## src/rtl/dsp_path_ctrl.sv

```systemverilog
// Packet-aware steering between the DMA streams and two DSP engines (0 = FIR, 1 = DFT).
// One engine is latched per packet and held until both the input and output EOP have completed.
module dsp_path_ctrl #(
    parameter int DATA_W  = 32,
    parameter int CNT_W   = 16,
    parameter int TIMEOUT = 4096
) (
    input  logic                clk,
    input  logic                rst_n,
    input  logic                cfg_fir_enable,
    input  logic                cfg_dft_enable,
    input  logic                cfg_err_clear,
    output logic                sts_busy,
    output logic [1:0]          sts_active_sel,
    output logic [CNT_W-1:0]    sts_pkt_count,
    output logic                sts_sop_err,
    output logic                sts_timeout,
    output logic                sink_ready,
    input  logic [DATA_W-1:0]   sink_data,
    input  logic                sink_valid,
    input  logic                sink_sop,
    input  logic                sink_eop,
    output logic [DATA_W-1:0]   source_data,
    output logic                source_valid,
    output logic                source_sop,
    output logic                source_eop,
    input  logic                source_ready,
    output logic [DATA_W-1:0]   eng_sink_data,
    output logic                eng_sink_sop,
    output logic                eng_sink_eop,
    output logic [1:0]          eng_sink_valid,
    input  logic [1:0]          eng_sink_ready,
    input  logic [2*DATA_W-1:0] eng_source_data,
    input  logic [1:0]          eng_source_valid,
    input  logic [1:0]          eng_source_sop,
    input  logic [1:0]          eng_source_eop,
    output logic [1:0]          eng_source_ready
);

    localparam int WD_W = $clog2(TIMEOUT + 1);
    localparam logic [WD_W-1:0] WD_LAST = WD_W'(TIMEOUT - 1);

    typedef enum logic [1:0] {
        IDLE      = 2'd0,
        RUN       = 2'd1,
        DRAIN_OUT = 2'd2,
        DRAIN_IN  = 2'd3
    } state_t;

    state_t            state_reg, state_next;
    logic [1:0]        sel_reg, sel_next;
    logic              first_reg, first_next;
    logic [WD_W-1:0]   wd_reg, wd_next;
    logic [CNT_W-1:0]  count_reg;
    logic              busy_reg;
    logic [1:0]        active_reg;
    logic              sop_err_reg;
    logic              timeout_reg;

    logic              in_active, out_active;
    logic              in_fire, in_done, out_fire, out_done;
    logic              idle_drop, enter_idle;
    logic              sop_err_set, timeout_set;

    logic [1:0]        sink_ready_term;
    logic [1:0]        src_valid_term, src_sop_term, src_eop_term;
    logic [DATA_W-1:0] src_data_term [2];
    logic [DATA_W-1:0] sel_src_data;

    assign in_active  = (state_reg == RUN) || (state_reg == DRAIN_IN);
    assign out_active = (state_reg == RUN) || (state_reg == DRAIN_OUT);

    // Per-engine steering: the unselected engine never sees valid or ready.
    generate
        for (genvar gi = 0; gi < 2; gi++) begin : g_eng
            assign eng_sink_valid[gi]   = in_active  & sel_reg[gi] & sink_valid;
            assign eng_source_ready[gi] = out_active & sel_reg[gi] & source_ready;
            assign sink_ready_term[gi]  = sel_reg[gi] & eng_sink_ready[gi];
            assign src_valid_term[gi]   = sel_reg[gi] & eng_source_valid[gi];
            assign src_sop_term[gi]     = sel_reg[gi] & eng_source_sop[gi];
            assign src_eop_term[gi]     = sel_reg[gi] & eng_source_eop[gi];
            assign src_data_term[gi]    = sel_reg[gi] ? eng_source_data[gi*DATA_W +: DATA_W]
                                                      : '0;
        end
    endgenerate

    assign sel_src_data = src_data_term[0] | src_data_term[1];

    assign eng_sink_data = sink_data;
    assign eng_sink_sop  = sink_sop;
    assign eng_sink_eop  = sink_eop;

    // In IDLE the only accepted beat is a stray non-SOP beat, which is dropped.
    assign idle_drop  = (state_reg == IDLE) & sink_valid & ~sink_sop;
    assign sink_ready = idle_drop | (in_active & (|sink_ready_term));

    assign source_valid = out_active & (|src_valid_term);
    assign source_sop   = out_active & (|src_sop_term);
    assign source_eop   = out_active & (|src_eop_term);
    assign source_data  = out_active ? sel_src_data : '0;

    assign in_fire  = in_active & sink_valid & sink_ready;
    assign in_done  = in_fire & sink_eop;
    assign out_fire = out_active & source_valid & source_ready;
    assign out_done = out_fire & source_eop;

    always_comb begin
        state_next  = state_reg;
        sel_next    = sel_reg;
        first_next  = first_reg;
        wd_next     = wd_reg;
        sop_err_set = 1'b0;
        timeout_set = 1'b0;
        case (state_reg)
            IDLE: begin
                if (sink_valid && sink_sop && (cfg_fir_enable || cfg_dft_enable)) begin
                    state_next = RUN;
                    sel_next   = cfg_fir_enable ? 2'b01 : 2'b10;
                    first_next = 1'b1;
                end else if (idle_drop) begin
                    sop_err_set = 1'b1;
                end
            end
            RUN: begin
                if (in_done && out_done) begin
                    state_next = IDLE;
                end else if (in_done) begin
                    state_next = DRAIN_OUT;
                    wd_next    = '0;
                end else if (out_done) begin
                    state_next = DRAIN_IN;
                end
            end
            DRAIN_OUT: begin
                // Watchdog counts consecutive cycles without an accepted output beat.
                if (out_done) begin
                    state_next = IDLE;
                end else if (out_fire) begin
                    wd_next = '0;
                end else if (wd_reg == WD_LAST) begin
                    state_next  = IDLE;
                    timeout_set = 1'b1;
                end else begin
                    wd_next = wd_reg + 1'b1;
                end
            end
            DRAIN_IN: begin
                if (in_done) begin
                    state_next = IDLE;
                end
            end
            default: state_next = IDLE;
        endcase
        if (in_fire) begin
            first_next = 1'b0;
            if (sink_sop && !first_reg) begin
                sop_err_set = 1'b1;
            end
        end
        if (state_reg != IDLE && state_next == IDLE) begin
            sel_next = 2'b00;
        end
    end

    assign enter_idle = (state_reg != IDLE) && (state_next == IDLE);

    always_ff @(posedge clk or negedge rst_n) begin
        if (!rst_n) begin
            state_reg   <= IDLE;
            sel_reg     <= 2'b00;
            first_reg   <= 1'b0;
            wd_reg      <= '0;
            count_reg   <= '0;
            busy_reg    <= 1'b0;
            active_reg  <= 2'b00;
            sop_err_reg <= 1'b0;
            timeout_reg <= 1'b0;
        end else begin
            state_reg  <= state_next;
            sel_reg    <= sel_next;
            first_reg  <= first_next;
            wd_reg     <= wd_next;
            busy_reg   <= (state_reg != IDLE);
            active_reg <= sel_reg;
            if (enter_idle) begin
                count_reg <= count_reg + 1'b1;
            end
            // A set event in the same cycle as a clear wins.
            if (sop_err_set) begin
                sop_err_reg <= 1'b1;
            end else if (cfg_err_clear) begin
                sop_err_reg <= 1'b0;
            end
            if (timeout_set) begin
                timeout_reg <= 1'b1;
            end else if (cfg_err_clear) begin
                timeout_reg <= 1'b0;
            end
        end
    end

    assign sts_busy       = busy_reg;
    assign sts_active_sel = active_reg;
    assign sts_pkt_count  = count_reg;
    assign sts_sop_err    = sop_err_reg;
    assign sts_timeout    = timeout_reg;

endmodule

```

## config.mk

```make
export PLATFORM = ihp-sg13g2
export DESIGN_NAME = dsp_path_ctrl
export DESIGN_NICKNAME = d
export VERILOG_FILES = /design/src/rtl/dsp_path_ctrl.sv
export SDC_FILE = /design/constraint.sdc
export NUM_CORES = 1
export LEC_CHECK = 0
export ABC_AREA = 1
export BUFFER_PORTS_ARGS = -buffer_cell sg13g2_buf_2
export CAP_MARGIN = 20
export CORE_ASPECT_RATIO = 1.4
export CORE_MARGIN = 20
export CORE_UTILIZATION = 48
export DETAILED_ROUTE_END_ITERATION = 10
export PLACE_DENSITY = 0.94
export SETUP_SLACK_MARGIN = 0.5
export SLEW_MARGIN = 30
export SYNTH_ARGS = -nofsm -noshare
export SYNTH_HDL_FRONTEND = slang
export SYNTH_SLANG_ARGS = --single-unit
```

## constraint.sdc

```tcl
create_clock -name clk -period 4.4 [get_ports clk]
set_input_delay 0.88 -clock clk [delete_from_list [all_inputs] [get_ports clk]]
set_output_delay 0.88 -clock clk [all_outputs]
set_load 0.05 [all_outputs]
```

### Yosys cells after proc, flatten, opt, wreduce, memory -nomap -nowiden

Cells that the tools add are included.

| cells by class | value |
|---|---|
| reduce and logical (&&, ||, !) cells | 26 |
| eq/ne operators | 8 |
| bitwise gates (word level) | 31 |
| muxes and demuxes | 37 |
| add/sub/neg operators | 2 |

Operator list:

| operator | number |
|---|---|
| 32-bit 2-to-1 mux | 3 |
| 13-bit 2-to-1 mux | 5 |
| 32-bit bitwise OR | 1 |
| 1-bit AND | 28 |
| 13-bit one-hot mux with 2 select lines | 1 |
| 2-bit 2-to-1 mux | 12 |
| 16-bit by 1-bit adder with 16-bit output (second input constant) | 1 |
| 2-bit nonzero test | 8 |
| 1-bit 2-to-1 mux | 15 |
| 13-bit by 1-bit adder with 13-bit output (second input constant) | 1 |
| 13-bit by 12-bit == test with 1-bit output (second input constant) | 1 |
| 2-bit one-hot mux with 4 select lines | 1 |
| 2-bit OR reduction | 4 |
| 2-bit inequality test (second input constant) | 3 |
| 1-bit logical AND | 5 |
| 5-bit AND reduction | 1 |
| 2-bit == test (second input constant) | 2 |
| 2-bit zero test | 2 |
| 2-bit AND reduction | 2 |
| 1-bit logical OR | 3 |
| 3-bit inequality test (second input constant) | 1 |
| 2-bit by 1-bit == test with 1-bit output (second input constant) | 1 |
| 1-bit zero test | 1 |
| 1-bit inverter | 1 |
| 1-bit bitwise OR | 1 |

| word-level totals | value |
|---|---|
| flip-flop bits (word level) | 39 |
| output and inout bits | 95 |
| input port bits | 113 |
| logic and storage cells | 113 |

### Depth between registers and ports, before layout

Gate-level depths: netlist of run 1.

| logic depth | value |
|---|---|
| depth in word-level cells | 14 |
| mapped depth | 16 |
| gate-level depth less buffers | 14 |

### Worst setup path before layout of run 1

No wires, ideal clock.

| timing path | value |
|---|---|
| path kind | in2reg |
| start | input port eng_sink_ready[1] |
| end | register count_reg[10] (netlist: sts_pkt_count[10]) |
| stages on the path | 11 |
| data arrival time | 2.335 ns |
| setup slack | 1.945 ns |
| cells stage by stage | inv_1 -> o21ai_1 -> inv_1 -> o21ai_1 -> nand2_1 -> nor2b_1 -> nor2_1 -> nor2b_1 -> buf_1 -> nand4_1 -> nand2_2 |

| on the way | value |
|---|---|
| word-level cells in the longest chain between the ends | 11 |
| elaborated cells between the ends (all ways) | 13 |
| classes of those cells | mux: 4; bitwise: 5; reduce/logical: 4 |

RTL lines:

| item | line | text |
|---|---|---|
| start: declaration | 32 | `input logic [1:0] eng_sink_ready,` |
| 1-bit AND * | 78 | `assign sink_ready_term[gi] = sel_reg[gi] & eng_sink_ready[gi];` |
| 2-bit OR reduction * | 95 | `assign sink_ready = idle_drop \| (in_active & (\|sink_ready_term));` |
| 1-bit AND * | 95 |  |
| 1-bit bitwise OR * | 95 |  |
| net sink_ready | 18 | `output logic sink_ready,` |
| 1-bit AND * | 102 | `assign in_fire = in_active & sink_valid & sink_ready;` |
| 1-bit AND * | 103 | `assign in_done = in_fire & sink_eop;` |
| 2-bit 2-to-1 mux or 1-bit logical AND (tied branches) | 127, 125 |  |
| 2-bit 2-to-1 mux | 125 | `if (in_done && out_done) begin` |
| 2-bit one-hot mux with 4 select lines * | 114 | `case (state_reg)` |
| 2-bit zero test * | 165 | `assign enter_idle = (state_reg != IDLE) && (state_next == IDLE);` |
| 1-bit logical AND * | 165 |  |
| end signal: assignment | 186 | `count_reg <= count_reg + 1'b1;` |
| end: declaration | 54 | `logic [CNT_W-1:0] count_reg;` |

The timed path passes the listed nets; every way through them passes the cells marked *.
A chain may end at the register's enable or synchronous reset.

### Worst setup path in the final report of run 1

| timing path | value |
|---|---|
| start | register state_reg[1] |
| end | output port source_data[21] |

| on the way | value |
|---|---|
| word-level cells in the longest chain between the ends | 3 |
| elaborated cells between the ends (all ways) | 4 |
| classes of those cells | eq/ne: 2; mux: 1; reduce/logical: 1 |

RTL lines:

| item | line | text |
|---|---|---|
| start: declaration | 50 | `state_t state_reg, state_next;` |
| start signal: assignment | 179 | `state_reg <= state_next;` |
| 2-bit by 1-bit == test with 1-bit output or 2-bit == test (tied branches) | 71 | `assign out_active = (state_reg == RUN) \|\| (state_reg == DRAIN_OUT);` |
| 1-bit logical OR * | 71 |  |
| 32-bit 2-to-1 mux * | 100 | `assign source_data = out_active ? sel_src_data : '0;` |
| end: declaration | 23 | `output logic [DATA_W-1:0] source_data,` |

Every way passes the cells marked *; elsewhere a longest branch is shown, timed or not.

==> results of run 1 <==
==> logic make-up after synthesis <==
group,count (synthesis),share of synthesized area
AND/OR/NAND/NOR,170,0.2964
XOR/XNOR,17,0.04958
flip-flops,39,0.3839
AO/OA/AOI/OAI,61,0.1115
buffers and inverters,124,0.1586
==> synth_stat cells (all sizes together) <==
library cell | count | area share
or2 | 1 | 0.0018
nand2 | 103 | 0.17
inv | 77 | 0.085
nor2 | 14 | 0.020
o21ai | 51 | 0.093
nand3 | 16 | 0.029
dfrbpq | 39 | 0.38
xor2 | 5 | 0.015
nand4 | 18 | 0.039
nor2b | 7 | 0.013
buf | 47 | 0.074
a21oi | 9 | 0.016
xnor2 | 12 | 0.035
nand2b | 5 | 0.0091
nor3 | 5 | 0.013
a22oi | 1 | 0.0022
and2 | 1 | 0.0018
==> through the flow <==
stage	cells	util	hold slack (ns)	cell area, µm²	total power (µW)
2_1_floorplan	411	-	0.2210	4977	1140
3_3_place_gp	530	0.6066	0.2344	6073	1311
3_5_place_dp	530	0.6066	0.2341	6073	1327
4_1_cts	540	0.6202	0.2451	6209	1478
5_1_grt	540	0.6202	0.2547	6209	1549
6_report	540	0.6202	0.2409	6209	1476
==> worst min path at each step <==
stage,from,endpoint,cells after the start
after floorplan,sel_reg[1],sts_active_sel[1],0
after CTS,sel_reg[1],sts_active_sel[1],0
after global placement,sel_reg[1],sts_active_sel[1],0
after global routing,sel_reg[1],sts_active_sel[1],0
after detailed placement,sel_reg[1],sts_active_sel[1],0
final,sel_reg[1],sts_active_sel[1],0
==> worst register-to-register path: cells and delay by family (launching register included) <==
| kind | cells | stage delay, ns |
|---|---|---|
| buffers and inverters | 2 | 0.39 |
| DFF | 1 | 0.23 |
| and+or+nand+nor | 11 | 1.47 |
==> layout by cell type, fill, tap and decap left out <==
cell and count:
sg13g2_buf_2 143, sg13g2_and2_1 1, sg13g2_nand2b_1 5, sg13g2_nand4_1 18
sg13g2_nor2b_1 7, sg13g2_a22oi_1 1, sg13g2_o21ai_1 51, sg13g2_or2_1 1
sg13g2_buf_1 23, sg13g2_buf_4 9, sg13g2_a21oi_1 9, sg13g2_xor2_1 5
sg13g2_inv_2 1, sg13g2_inv_1 77, sg13g2_nand2_1 78, sg13g2_nand3_1 16
sg13g2_nor3_1 2, sg13g2_nor3_2 3, sg13g2_nand2_2 25, sg13g2_dfrbpq_1 39
sg13g2_nor2_1 14, sg13g2_xnor2_1 12
==> power by group through the flow <==
| stage | logic, µW | registers (µW) | clock network, µW |
|---|---|---|---|
| after floorplan | 498 | 641 | 0 |
| after global placement | 718 | 593 | 0 |
| after detailed placement | 732 | 595 | 0 |
| after CTS | 735 | 589 | 155 |
| after global routing | 788 | 594 | 167 |
| final | 735 | 589 | 151 |
==> layout make-up <==
type,count,area share
Clock buffer,9,0.02104
Clock inverter,1,0.0008767
Inverter,77,0.06780
Multi-Input combinational cell,248,0.3667
Sequential cell,39,0.3077
Timing Repair Buffer,166,0.2358
==> layer usage <==
layer / share of wire / global-route usage / vias to the layer above
Metal5: 0 / 0 / -
Metal3: 0.50 / 0.1411 / 75
Metal1: - / - / 1530
Metal2: 0.47 / 0.2030 / 1304
Metal4: 0.022 / 0.001382 / 0
==> impl_summary.log, run 1 <==
INFO  metric place_worst_setup_slack = between 1.5 and 2 ns
INFO  metric type_of_the_worst_setup_path = reg -> out
INFO  metric setup_slack = just under 2 ns
INFO  metric yosysSeqAreaShare = 0.3839
INFO  metric clock_insertion_delay_at_the_later_pin_of_the_skew_report = approximately 0.23 ns
INFO  metric rr_endpoint = sts_pkt_count[9]
INFO  metric antennaDiodeCount = 0
INFO  metric synthesis.nets = around 520
INFO  metric grt_pass1_wl = roughly 19 mm
INFO  metric drt_pass1_iterations = 4
INFO  metric area.growth.synth_to_final = 24.75%
INFO  metric core_area = around 10000 µm²
INFO  metric max_slew_violation_count = 0
INFO  metric max_cap_viol_count = 0
INFO  metric timing.critical_path.to = source_data[21]
INFO  metric p_comb_frac = 0.498
INFO  metric detailed_route_drc_error_count = 0
INFO  metric tritoncts_num_sinks = 39
INFO  metric initial_utilization = 0.4971
INFO  metric clock_tree.root_cell = sg13g2_buf_4
INFO  metric nets = around 650
INFO  metric timing.max_slew.rel_slack = 0.8870
INFO  metric total_global_routing_track_utilization = 0.08465
INFO  metric power.sequential.fraction = 0.399
INFO  metric timing.final.setup_violations = 0
INFO  metric library_cells_used_by_synthesis = 23
INFO  metric end_kind = output port
INFO  metric fillers = between 500 and 600
INFO  metric wirelength_metal2 = 6.015 mm
INFO  metric port_buffers = about 140
INFO  metric drt_iter0_markers = around 170
INFO  metric drv_fanout = 0
INFO  metric ant_nets = 0
INFO  metric yosysWarnings = 1
INFO  metric avg_cell_area_syn = approximately 12 µm²
INFO  metric floorplan.die_area = 20230 µm²
INFO  metric critical_path.n_buffers_inverters = 5
INFO  metric cp_common_cell = sg13g2_nand2_1
INFO  metric die_h = approximately 160 µm
INFO  metric post-cts-setup-buffer-count = 0
INFO  metric post_dr_vias_cell = approximately 5.4
INFO  metric worst_pin_slew = around 0.28 ns
INFO  metric power.ir.vdd_worst = 2985 µV
INFO  metric cts.clk_slew.worst_paths = 0.04 ns
INFO  metric post_cts_hold_buffer_count = 0
INFO  metric drt-total-wl = roughly 13 mm
INFO  metric grt_max_degree = 9
INFO  metric reg2reg_depth = 13
INFO  metric net_switching_share_of_the_total_power = 0.4370
INFO  metric metal4_length = around 290 µm
INFO  metric critical_path_peak_fanout = 8
INFO  metric start_kind = flip-flop
INFO  metric crit_path_start = state_reg[1]
INFO  metric detail_route.wl_per_cell = around 24 µm
INFO  metric number_of_antenna_violations_at_the_first_check_in_global_routing = 0
INFO  metric path_cells = inv_1 > nand2_1 > nand2_2 > nand2_1 > inv_1 > buf_1 > buf_1 > nand2_1 > o21ai_1 > buf_2
INFO  metric timing.fmax = around 400 MHz
INFO  metric globalplace.congestion = between 0.6 and 0.7
INFO  metric critPathRequiredTime = 3.52 ns
INFO  metric post_route_cells_drive_above_1_share = 0.3352
INFO  metric p_clk_frac = 0.102
INFO  metric route.metal3.wl = approximately 6.4 mm
INFO  metric net-switching-power = approximately 640 µW
INFO  metric dieWidth = 126.1 µm
INFO  metric vias = just under 3000
INFO  metric power.internal = around 830 µW
INFO  metric pin_count = approximately 210
INFO  metric critical_path.slowest_cell = sg13g2_dfrbpq_1
INFO  metric tritoncts.num_buffers = 9
INFO  metric htreeDepth = 3
INFO  metric min_period = around 2.4 ns
INFO  metric dp_hpwl = ~11 mm
INFO  metric cp_top_family = buffers and inverters
INFO  metric placementRows = 31
INFO  metric slowest_stage_delay_on_critical_path = 0.22 ns
INFO  metric p_leak = 0.2788 µW
INFO  metric synth_seq_cells = 39
INFO  metric via_count_of_the_first_global_routing_pass = around 2900
INFO  metric register_area = 1911 µm²
INFO  metric tns = 0 ns
INFO  metric rsz0062_at_grt = no
INFO  metric post_synth_instance_area = between 4000 and 5000 µm²
INFO  metric worst_r2r_startpoint = wd_reg[1]
INFO  metric post_cts.resized_instances = 0
INFO  metric largest_register_ffs = 16
INFO  metric reg_to_reg_slack_setup = roughly 2.2 ns
INFO  metric arrival = 1.56 ns
INFO  metric powerDensity = between 200 and 250 nW/µm²
INFO  metric cts_tree = done
INFO  metric globalRoute.totalOverflow = 0
INFO  metric synth_cells = just over 400
INFO  metric outcome = completed
INFO  metric min_path_type = reg -> reg
INFO  metric fin_clk_skew = between 0.006 and 0.007 ns
INFO  metric combined_area_of_the_multi_input_logic_cells = 2277 µm²
INFO  metric tapCellCount = 0
INFO  metric layout_worst_path_cycle_share = 0.5539
INFO  metric cts-root-to-sink-buffers = 2
INFO  metric hold_violations = 0
INFO  metric critical_path_depth = 10
No activity file was read; power rests on OpenSTA's default activity.
==> inputs of run 2 (changes only) <==
--- a/config.mk
+++ b/config.mk
@@ -10,9 +10,9 @@
 export CAP_MARGIN = 20
 export CORE_ASPECT_RATIO = 1.4
 export CORE_MARGIN = 20
-export CORE_UTILIZATION = 48
+export CORE_UTILIZATION = 45
 export DETAILED_ROUTE_END_ITERATION = 10
-export PLACE_DENSITY = 0.94
+export PLACE_DENSITY = 0.89
 export SETUP_SLACK_MARGIN = 0.5
 export SLEW_MARGIN = 30
 export SYNTH_ARGS = -nofsm -noshare
==> constraint.sdc (replaced) <==
create_clock -name clk -period 2.5 [get_ports clk]
set_input_delay 0.5 -clock clk [delete_from_list [all_inputs] [get_ports clk]]
set_output_delay 0.5 -clock clk [all_outputs]
set_load 0.05 [all_outputs]
==> run 2 against run 1 <==
Die area increased by 4.8%. Final area is 2.3% higher. Largest cell class unchanged. Global-route usage down 0.60 points. Hold slack gained 0.020 ns. First-iteration DRC count grew 6.6%. Non-clock buffer count increased by 10. Flip-flop and latch count stayed put. Clock power is 75% higher. Clock-buffer cell count unchanged. Sequential power rose by 77%. Via count grew 0.45%.
==> impl_summary.log, run 2 (synthesis gave the netlist of run 1 again) <==
INFO  metric detailed_route_drc_error_count = 0 (unchanged)
INFO  metric outcome = completed (unchanged)
INFO  metric hold_violations = 0 (unchanged)
INFO  metric via_count_of_the_first_global_routing_pass = 2712 (was 2853)
INFO  metric reg_to_reg_slack_setup = 0.66 ns (was 2.21 ns)
INFO  metric tapCellCount = 0 (unchanged)
INFO  metric post_cts_hold_buffer_count = 0 (unchanged)
INFO  metric placementRows = 32 (was 31)
INFO  metric timing.fmax = 537.4 MHz
INFO  metric die_h = 164.4 µm (was 160.5 µm)
INFO  metric net_switching_share_of_the_total_power = 0.4331 (was 0.4370)
INFO  metric rsz0062_at_grt = no (unchanged)
INFO  metric drt_pass1_iterations = 4 (unchanged)
INFO  metric grt_max_degree = 9 (unchanged)
INFO  metric tns = 0 ns (unchanged)
INFO  metric drt-total-wl = 12.78 mm (was 12.72 mm)
INFO  metric cp_top_family = buffers and inverters (unchanged)
INFO  metric dieWidth = 128.9 µm (was 126.1 µm)
INFO  metric globalRoute.totalOverflow = 0 (unchanged)
INFO  metric layout_common_cells = sg13g2_buf_2 (145), sg13g2_nand2_1 (78), sg13g2_inv_1 (74) (was sg13g2_buf_2 (143), sg13g2_nand2_1 (78), sg13g2_inv_1 (77))
INFO  metric antennaDiodeCount = 0 (unchanged)
INFO  metric hold_path_end = sts_active_sel[1] (unchanged)
INFO  metric type_of_the_worst_setup_path = reg -> out (unchanged)
INFO  metric clock_insertion_delay_at_the_later_pin_of_the_skew_report = 0.22 ns (was 0.23 ns)
INFO  metric floorplan.die_area = 21190 µm² (was 20230 µm²)
INFO  metric grt_pass1_wl = 18.32 mm (was 19.07 mm)
INFO  metric max_slew_violation_count = 0 (unchanged)
INFO  metric critical_path.slowest_cell = sg13g2_dfrbpq_1 (unchanged)
INFO  metric p_leak = 0.3113 µW (was 0.2788 µW)
INFO  metric detail_route.wl_per_cell = 23.23 µm (was 23.56 µm)
INFO  metric cts_tree = done (unchanged)
INFO  metric arrival = 1.36 ns (was 1.56 ns)
INFO  metric reg2reg_depth = 12 (was 13)
INFO  metric max_cap_viol_count = 0 (unchanged)
INFO  metric net-switching-power = 1141 µW (was 644.9 µW)
INFO  metric globalplace.congestion = 0.5037 (was 0.6095)
INFO  metric min_period = approximately 1.9 ns
INFO  metric post_dr_vias_cell = 5.313 (was 5.387)
INFO  metric critical_path.n_buffers_inverters = 5 (unchanged)
INFO  metric fillers = 583 (was 528)
INFO  metric fin_clk_skew = 0.004094 ns (was 0.006620 ns)
INFO  metric layout_worst_path_cycle_share = 0.7443
INFO  metric critPathRequiredTime = 2.00 ns (was 3.52 ns)
INFO  metric vias = 2922 (was 2909)
INFO  metric total_global_routing_track_utilization = 0.07865 (was 0.08465)
INFO  metric tritoncts.num_buffers = 9 (unchanged)
INFO  metric ant_nets = 0 (unchanged)
INFO  metric post_route_cells_drive_above_1_share = 0.3527 (was 0.3352)
INFO  metric power.ir.vdd_worst = 6020 µV (was 2985 µV)
INFO  metric combined_area_of_the_multi_input_logic_cells = 2288 µm² (was 2277 µm²)
INFO  metric cts-root-to-sink-buffers = 2 (unchanged)
INFO  metric initial_utilization = 0.4659 (was 0.4971)
INFO  metric rr_endpoint = sts_pkt_count[9] (unchanged)
INFO  metric drt_iter0_markers = 177 (was 166)
INFO  metric power.internal = 1493 µW (was 830.4 µW)
INFO  metric cts.clk_slew.worst_paths = 0.04 ns (about the same)
INFO  metric largest_register_ffs = 16 (unchanged)
INFO  metric slowest_stage_delay_on_critical_path = 0.20 ns (was 0.22 ns)
INFO  metric core_area = 10680 µm² (was 10010 µm²)
INFO  metric register_area = 1911 µm² (unchanged)
INFO  metric most_common_cell_after_layout_fill_and_taps_aside = sg13g2_buf_2 (unchanged)
INFO  metric worst_pin_slew = 0.2244 ns (was 0.2834 ns)
INFO  metric port_buffers = 143 (unchanged)
INFO  metric dp_hpwl = 10.95 mm (was 10.94 mm)
INFO  metric hold_path_startpoint = sel_reg[1] (unchanged)
INFO  metric htreeDepth = 3 (unchanged)
INFO  metric number_of_antenna_violations_at_the_first_check_in_global_routing = 0 (unchanged)
INFO  metric p_clk_frac = 0.100 (was 0.102)
INFO  metric powerDensity = 415.0 nW/µm² (was 237.7 nW/µm²)
INFO  metric drv_fanout = 0 (unchanged)
INFO  metric p_comb_frac = 0.506 (was 0.498)
INFO  metric timing.final.setup_violations = 0 (unchanged)
INFO  metric worst_r2r_startpoint = wd_reg[0] (was wd_reg[1])
INFO  metric clock_tree.root_cell = sg13g2_buf_4 (unchanged)
INFO  metric critical_path_peak_fanout = 8 (unchanged)
INFO  metric tritoncts_num_sinks = 39 (unchanged)
INFO  metric end_kind = output port (unchanged)
INFO  metric area.growth.synth_to_final = 27.56% (was 24.75%)
INFO  metric timing.max_slew.rel_slack = 0.9105 (was 0.8870)
INFO  metric min_path_type = reg -> reg (unchanged)
INFO  metric nets = 664 (was 654)
INFO  metric power.sequential.fraction = 0.394 (was 0.399)
INFO  metric pin_count = 208 (unchanged)
INFO  metric start_kind = flip-flop (unchanged)
INFO  metric hold-path-cell-count = 0 (unchanged)
INFO  metric path_cells = inv_2 > nand2_2 > nand2_2 > nand2_1 > inv_2 > buf_2 > buf_4 > nand2_1 > o21ai_1 > buf_4 (was inv_1 > nand2_1 > nand2_2 > nand2_1 > inv_1 > buf_1 > buf_1 > nand2_1 > o21ai_1 > buf_2)
INFO  metric total_power = 2635 µW (was 1476 µW)
==> run 2: cell count changes in the layout (fill, tap and decap cells not counted) <==
| cell | delta |
|---|---|
| sg13g2_buf_2 | +2 |
| sg13g2_nor2b_2 | +2 |
| sg13g2_nor2_2 | +1 |
| sg13g2_nor2_1 | -1 |
| sg13g2_inv_1 | -3 |
| sg13g2_inv_2 | +2 |
| sg13g2_buf_4 | +5 |
| sg13g2_nor2b_1 | -2 |
| sg13g2_buf_1 | +3 |
| sg13g2_inv_8 | +1 |
==> run 2: what timing repair did <==
item | 4_1_cts | 5_1_grt
resized for setup | 1 | 11
pin swaps | 0 | 5
endpoints found under the setup margin | 7 | 29
setup buffers | 0 | 10
gates cloned | 0 | 0
==> run 2: metrics by stage <==
step / hold slack, ns / setup slack [ns] / instances / utilization / cell area, µm²
3_5_place_dp: 0.2588 / 0.5011 / 530 / 0.5708 / 6098
6_report: 0.2610 / 0.6392 / 550 / 0.5943 / 6349
2_1_floorplan: 0.2210 / 0.4982 / 411 / - / 5028
4_1_cts: 0.2692 / 0.5202 / 540 / 0.5837 / 6236
5_1_grt: 0.2781 / 0.4984 / 550 / 0.5943 / 6349
3_3_place_gp: 0.2507 / 0.5855 / 530 / 0.5708 / 6098
==> run 2: worst max path at each step <==
stage                                  from                end  slack (ns)  cells past startpoint
after floorplan           eng_sink_ready[1]   sts_pkt_count[9]        0.50                     14
after global placement    eng_sink_ready[1]  sts_pkt_count[15]        0.59                     13
after detailed placement  eng_sink_ready[1]         sel_reg[0]        0.50                     13
after CTS                      state_reg[0]    source_data[18]        0.52                     10
after global routing       sts_pkt_count[0]  sts_pkt_count[14]        0.50                     10
final                          state_reg[0]    source_data[18]        0.64                     10
==> run 2: area by class of cell <==
| cell class | instances | area share |
|---|---|---|
| Multi-Input combinational cell | 248 | 0.3604 |
| Sequential cell | 39 | 0.3009 |
| Timing Repair Buffer | 176 | 0.2484 |
| Inverter | 77 | 0.06888 |
| Clock buffer | 9 | 0.02058 |
| Clock inverter | 1 | 0.0008574 |
==> run 2: power by group through the flow <==
stage                     Sequential [µW]  Clock [µW]  Combinational [µW]
after detailed placement             1050           0                1300
after global routing                 1050         294                1420
final                                1040         264                1330
after floorplan                      1130           0                 911
after CTS                            1040         270                1300
after global placement               1050           0                1270
==> run 2: worst reg2reg max path, stage delays in order, from the launching register on <==
cell	delay, ns
sg13g2_dfrbpq_1	0.23
sg13g2_nand3_1	0.18
sg13g2_nor3_2	0.11
sg13g2_nand4_1	0.20
sg13g2_nor3_2	0.14
sg13g2_nand4_1	0.17
sg13g2_nand2_1	0.07
sg13g2_nand2_2	0.06
sg13g2_nand2_2	0.04
sg13g2_buf_1	0.15
sg13g2_buf_2	0.17
sg13g2_nand4_1	0.14
sg13g2_nand2_2	0.06
==> run 2: layer usage <==
| layer | vias up | GRT usage | wire [µm] |
|---|---|---|---|
| Metal3 | 91 | 0.1251 | 6209 |
| Metal2 | 1277 | 0.1954 | 6165 |
| Metal5 | - | 0 | 0 |
| Metal4 | 0 | 0.001998 | 402 |
| Metal1 | 1554 | - | - |
==> inputs of run 3 (changes only) <==
--- a/config.mk
+++ b/config.mk
@@ -10,9 +10,9 @@
 export CAP_MARGIN = 20
 export CORE_ASPECT_RATIO = 1.4
 export CORE_MARGIN = 20
-export CORE_UTILIZATION = 45
+export CORE_UTILIZATION = 40
 export DETAILED_ROUTE_END_ITERATION = 10
-export PLACE_DENSITY = 0.89
+export PLACE_DENSITY = 0.84
 export SETUP_SLACK_MARGIN = 0.5
 export SLEW_MARGIN = 30
 export SYNTH_ARGS = -nofsm -noshare
==> constraint.sdc (replaced) <==
create_clock -name clk -period 1.6 [get_ports clk]
set_input_delay 0.32 -clock clk [delete_from_list [all_inputs] [get_ports clk]]
set_output_delay 0.32 -clock clk [all_outputs]
set_load 0.05 [all_outputs]
==> run 3 against run 2 <==
Die area is 9.0% higher. Setup slack got worse by 0.61 ns. Global-route usage rose by 0.71 points. Cell count grew 11%. Final area grew 24%. Sequential share of layout area decreased by 5.7 points. First-iteration DRC count is 39% higher.
==> impl_summary.log, run 3 (synthesis gave the netlist of run 1 again) <==
INFO  metric outcome = completed (unchanged)
INFO  metric core_area = 12090 µm² (was 10680 µm²)
INFO  metric die_h = 172.0 µm (was 164.4 µm)
INFO  metric globalplace.congestion = 0.5550 (was 0.5037)
INFO  metric antennaDiodeCount = 0 (unchanged)
INFO  metric hold_violations = 0 (unchanged)
INFO  metric placedCellCount = 560 (was 530)
INFO  metric min_path_type = in -> async (was reg -> reg)
INFO  metric total_global_routing_track_utilization = 0.08575 (was 0.07865)
INFO  metric post_route_cells_drive_above_1_share = 0.4412 (was 0.3527)
INFO  metric tns = 0 ns (unchanged)
INFO  metric drv_fanout = 0 (unchanged)
INFO  metric cts.clk_slew.worst_paths = 0.04 ns (about the same)
INFO  metric cts_tree = done (unchanged)
INFO  metric max_slew_violation_count = 0 (unchanged)
INFO  metric rsz0062_at_grt = yes (was no)
INFO  metric layout_worst_path_cycle_share = 0.9804
INFO  metric arrival = 1.25 ns (was 1.36 ns)
INFO  metric timing.fmax = between 600 and 700 MHz
INFO  metric max_cap_viol_count = 0 (unchanged)
INFO  metric tapCellCount = 0 (unchanged)
INFO  metric cts-root-to-sink-buffers = 2 (unchanged)
INFO  metric slowest_stage_delay_on_critical_path = 0.21 ns (was 0.20 ns)
INFO  metric drt_pass1_iterations = 4 (unchanged)
INFO  metric clock_tree.root_cell = sg13g2_buf_4 (unchanged)
INFO  metric number_of_antenna_violations_at_the_first_check_in_global_routing = 0 (unchanged)
INFO  metric fillers = 557 (was 583)
INFO  metric postPlaceCellArea = 6421 µm² (was 6098 µm²)
INFO  metric port_buffers = 143 (unchanged)
INFO  metric placementRows = 34 (was 32)
INFO  metric dieWidth = 134.3 µm (was 128.9 µm)
INFO  metric globalRoute.totalOverflow = 0 (unchanged)
INFO  metric layout_common_cells = sg13g2_buf_2 (114), sg13g2_inv_1 (69), sg13g2_buf_1 (60) (was sg13g2_buf_2 (145), sg13g2_nand2_1 (78), sg13g2_inv_1 (74))
INFO  metric finalInstanceArea = 7869 µm² (was 6349 µm²)
INFO  metric largest_register_ffs = 16 (unchanged)
INFO  metric pin_count = 208 (unchanged)
INFO  metric timing.final.setup_violations = 0 (unchanged)
INFO  metric detailed_route_drc_error_count = 0 (unchanged)
INFO  metric ant_nets = 0 (unchanged)
INFO  metric floorplan.die_area = 23090 µm² (was 21190 µm²)
INFO  metric critical_path.slowest_cell = sg13g2_dfrbpq_2 (was sg13g2_dfrbpq_1)
INFO  metric grt_pass1_wl = 21.61 mm (was 18.32 mm)
INFO  metric timing.hold.ws = 0.2684 ns (was 0.2610 ns)
INFO  metric final_cells = 612 (was 550)
INFO  metric path_cells = inv_4 > nand2_2 > nand2_2 > nand2_2 > buf_8 > buf_8 > buf_16 > o21ai_1 > buf_4 (was inv_2 > nand2_2 > nand2_2 > nand2_1 > inv_2 > buf_2 > buf_4 > nand2_1 > o21ai_1 > buf_4)
INFO  metric tritoncts_num_sinks = 39 (unchanged)
INFO  metric fin_clk_skew = 0.008055 ns (was 0.004094 ns)
INFO  metric tritoncts.num_buffers = 9 (unchanged)
INFO  metric nets = 720 (was 664)
INFO  metric p_leak = 0.3463 µW (was 0.3113 µW)
INFO  metric drt_iter0_markers = 246 (was 177)
INFO  metric power.ir.vdd_worst = 9593 µV (was 6020 µV)
INFO  metric drt-total-wl = 16.43 mm (was 12.78 mm)
INFO  metric initial_utilization = 0.4116 (was 0.4659)
INFO  metric most_common_cell_after_layout_fill_and_taps_aside = sg13g2_buf_2 (unchanged)
INFO  metric timing.max_slew.rel_slack = 0.8949 (was 0.9105)
INFO  metric critPathRequiredTime = 1.28 ns (was 2.00 ns)
INFO  metric critical_path_peak_fanout = 7 (was 8)
INFO  metric cp_common_cell = sg13g2_nand2_2
INFO  metric start_kind = flip-flop (unchanged)
INFO  metric dp_hpwl = 11.19 mm (was 10.95 mm)
INFO  metric clock_insertion_delay_at_the_later_pin_of_the_skew_report = 0.24 ns (was 0.22 ns)
INFO  metric htreeDepth = 3 (unchanged)
INFO  metric grt_max_degree = 9 (unchanged)
INFO  metric worst_pin_slew = 0.2636 ns (was 0.2244 ns)
INFO  metric end_kind = output port (unchanged)
INFO  metric area.growth.synth_to_final = 58.11% (was 27.56%)
INFO  metric total_power = 5496 µW (was 2635 µW)
INFO  metric powerDensity = 698.4 nW/µm² (was 415.0 nW/µm²)
INFO  metric post_dr_vias_cell = 5.729 (was 5.313)
INFO  metric type_of_the_worst_setup_path = reg -> out (unchanged)
INFO  metric vias = 3506 (was 2922)
INFO  metric post_cts_hold_buffer_count = 0 (unchanged)
INFO  metric detail_route.wl_per_cell = 26.85 µm (was 23.23 µm)
INFO  metric via_count_of_the_first_global_routing_pass = 3230 (was 2712)
INFO  metric min_period = between 1.5 and 2 ns
-- run 3: through the flow --
stage	util	worst slack [ns]
2_1_floorplan	-	-0.2754
3_3_place_gp	0.5311	0.02436
3_5_place_dp	0.5311	-0.02467
4_1_cts	0.6122	0.04264
5_1_grt	0.6508	-0.07317
6_report	0.6508	0.03138
-- run 3: repair_timing --
item / 4_1_cts / 5_1_grt
setup buffers: 26 / 10
endpoints found under the hold margin: 0 / 0
endpoints found under the setup margin: 74 / 75
resized for setup: 111 / 43
pin swaps: 22 / 17
-- run 3: critical path, delay by kind of cell (launching register included) --
| kind | cells | cell delay [ns] |
|---|---|---|
| compound gates | 1 | 0.13 |
| simple gates | 3 | 0.23 |
| buf+inv | 5 | 0.46 |
| flops | 1 | 0.21 |
-- run 3: cell type report --
class                      count  area (µm²)  share of cell area
clock buffer                  15       174.2             0.02214
clock inverter                 1       5.443           0.0006917
inverter                      77       471.7             0.05995
multi-input combinational    248        2440              0.3101
sequential                    39        1920              0.2439
timing repair buffer         232        2858              0.3632
-- run 3: power by group --
group | switching (µW) | internal, µW | total (µW)
registers | 72.3 | 1540 | 1610
clock network | 240 | 250 | 490
logic | 1880 | 1510 | 3390
total | 2190 | 3310 | 5500
-- run 3: worst paths after layout --
| kind | from | to | slack [ns] | cells past startpoint |
|---|---|---|---|---|
| max in group asynchronous | rst_n | sts_pkt_count[3] | 0.87 | 3 |
| min | rst_n | sts_pkt_count[12] | 0.27 | 1 |
| min reg2reg | wd_reg[12] | wd_reg[12] | 0.29 | 1 |
| max | state_reg[0] | source_data[13] | 0.03 | 9 |
| min in group clk | cfg_fir_enable | sel_reg[0] | 0.28 | 3 |
| max reg2reg | state_reg[0] | sts_pkt_count[7] | 0.03 | 17 |
-- run 3: per-layer routing --
layer,up-vias,routed length [µm],GRT usage
Metal5,-,0,0
Metal4,2,1206,0.003745
Metal3,195,7296,0.1305
Metal2,1630,7927,0.2208
Metal1,1679,-,-
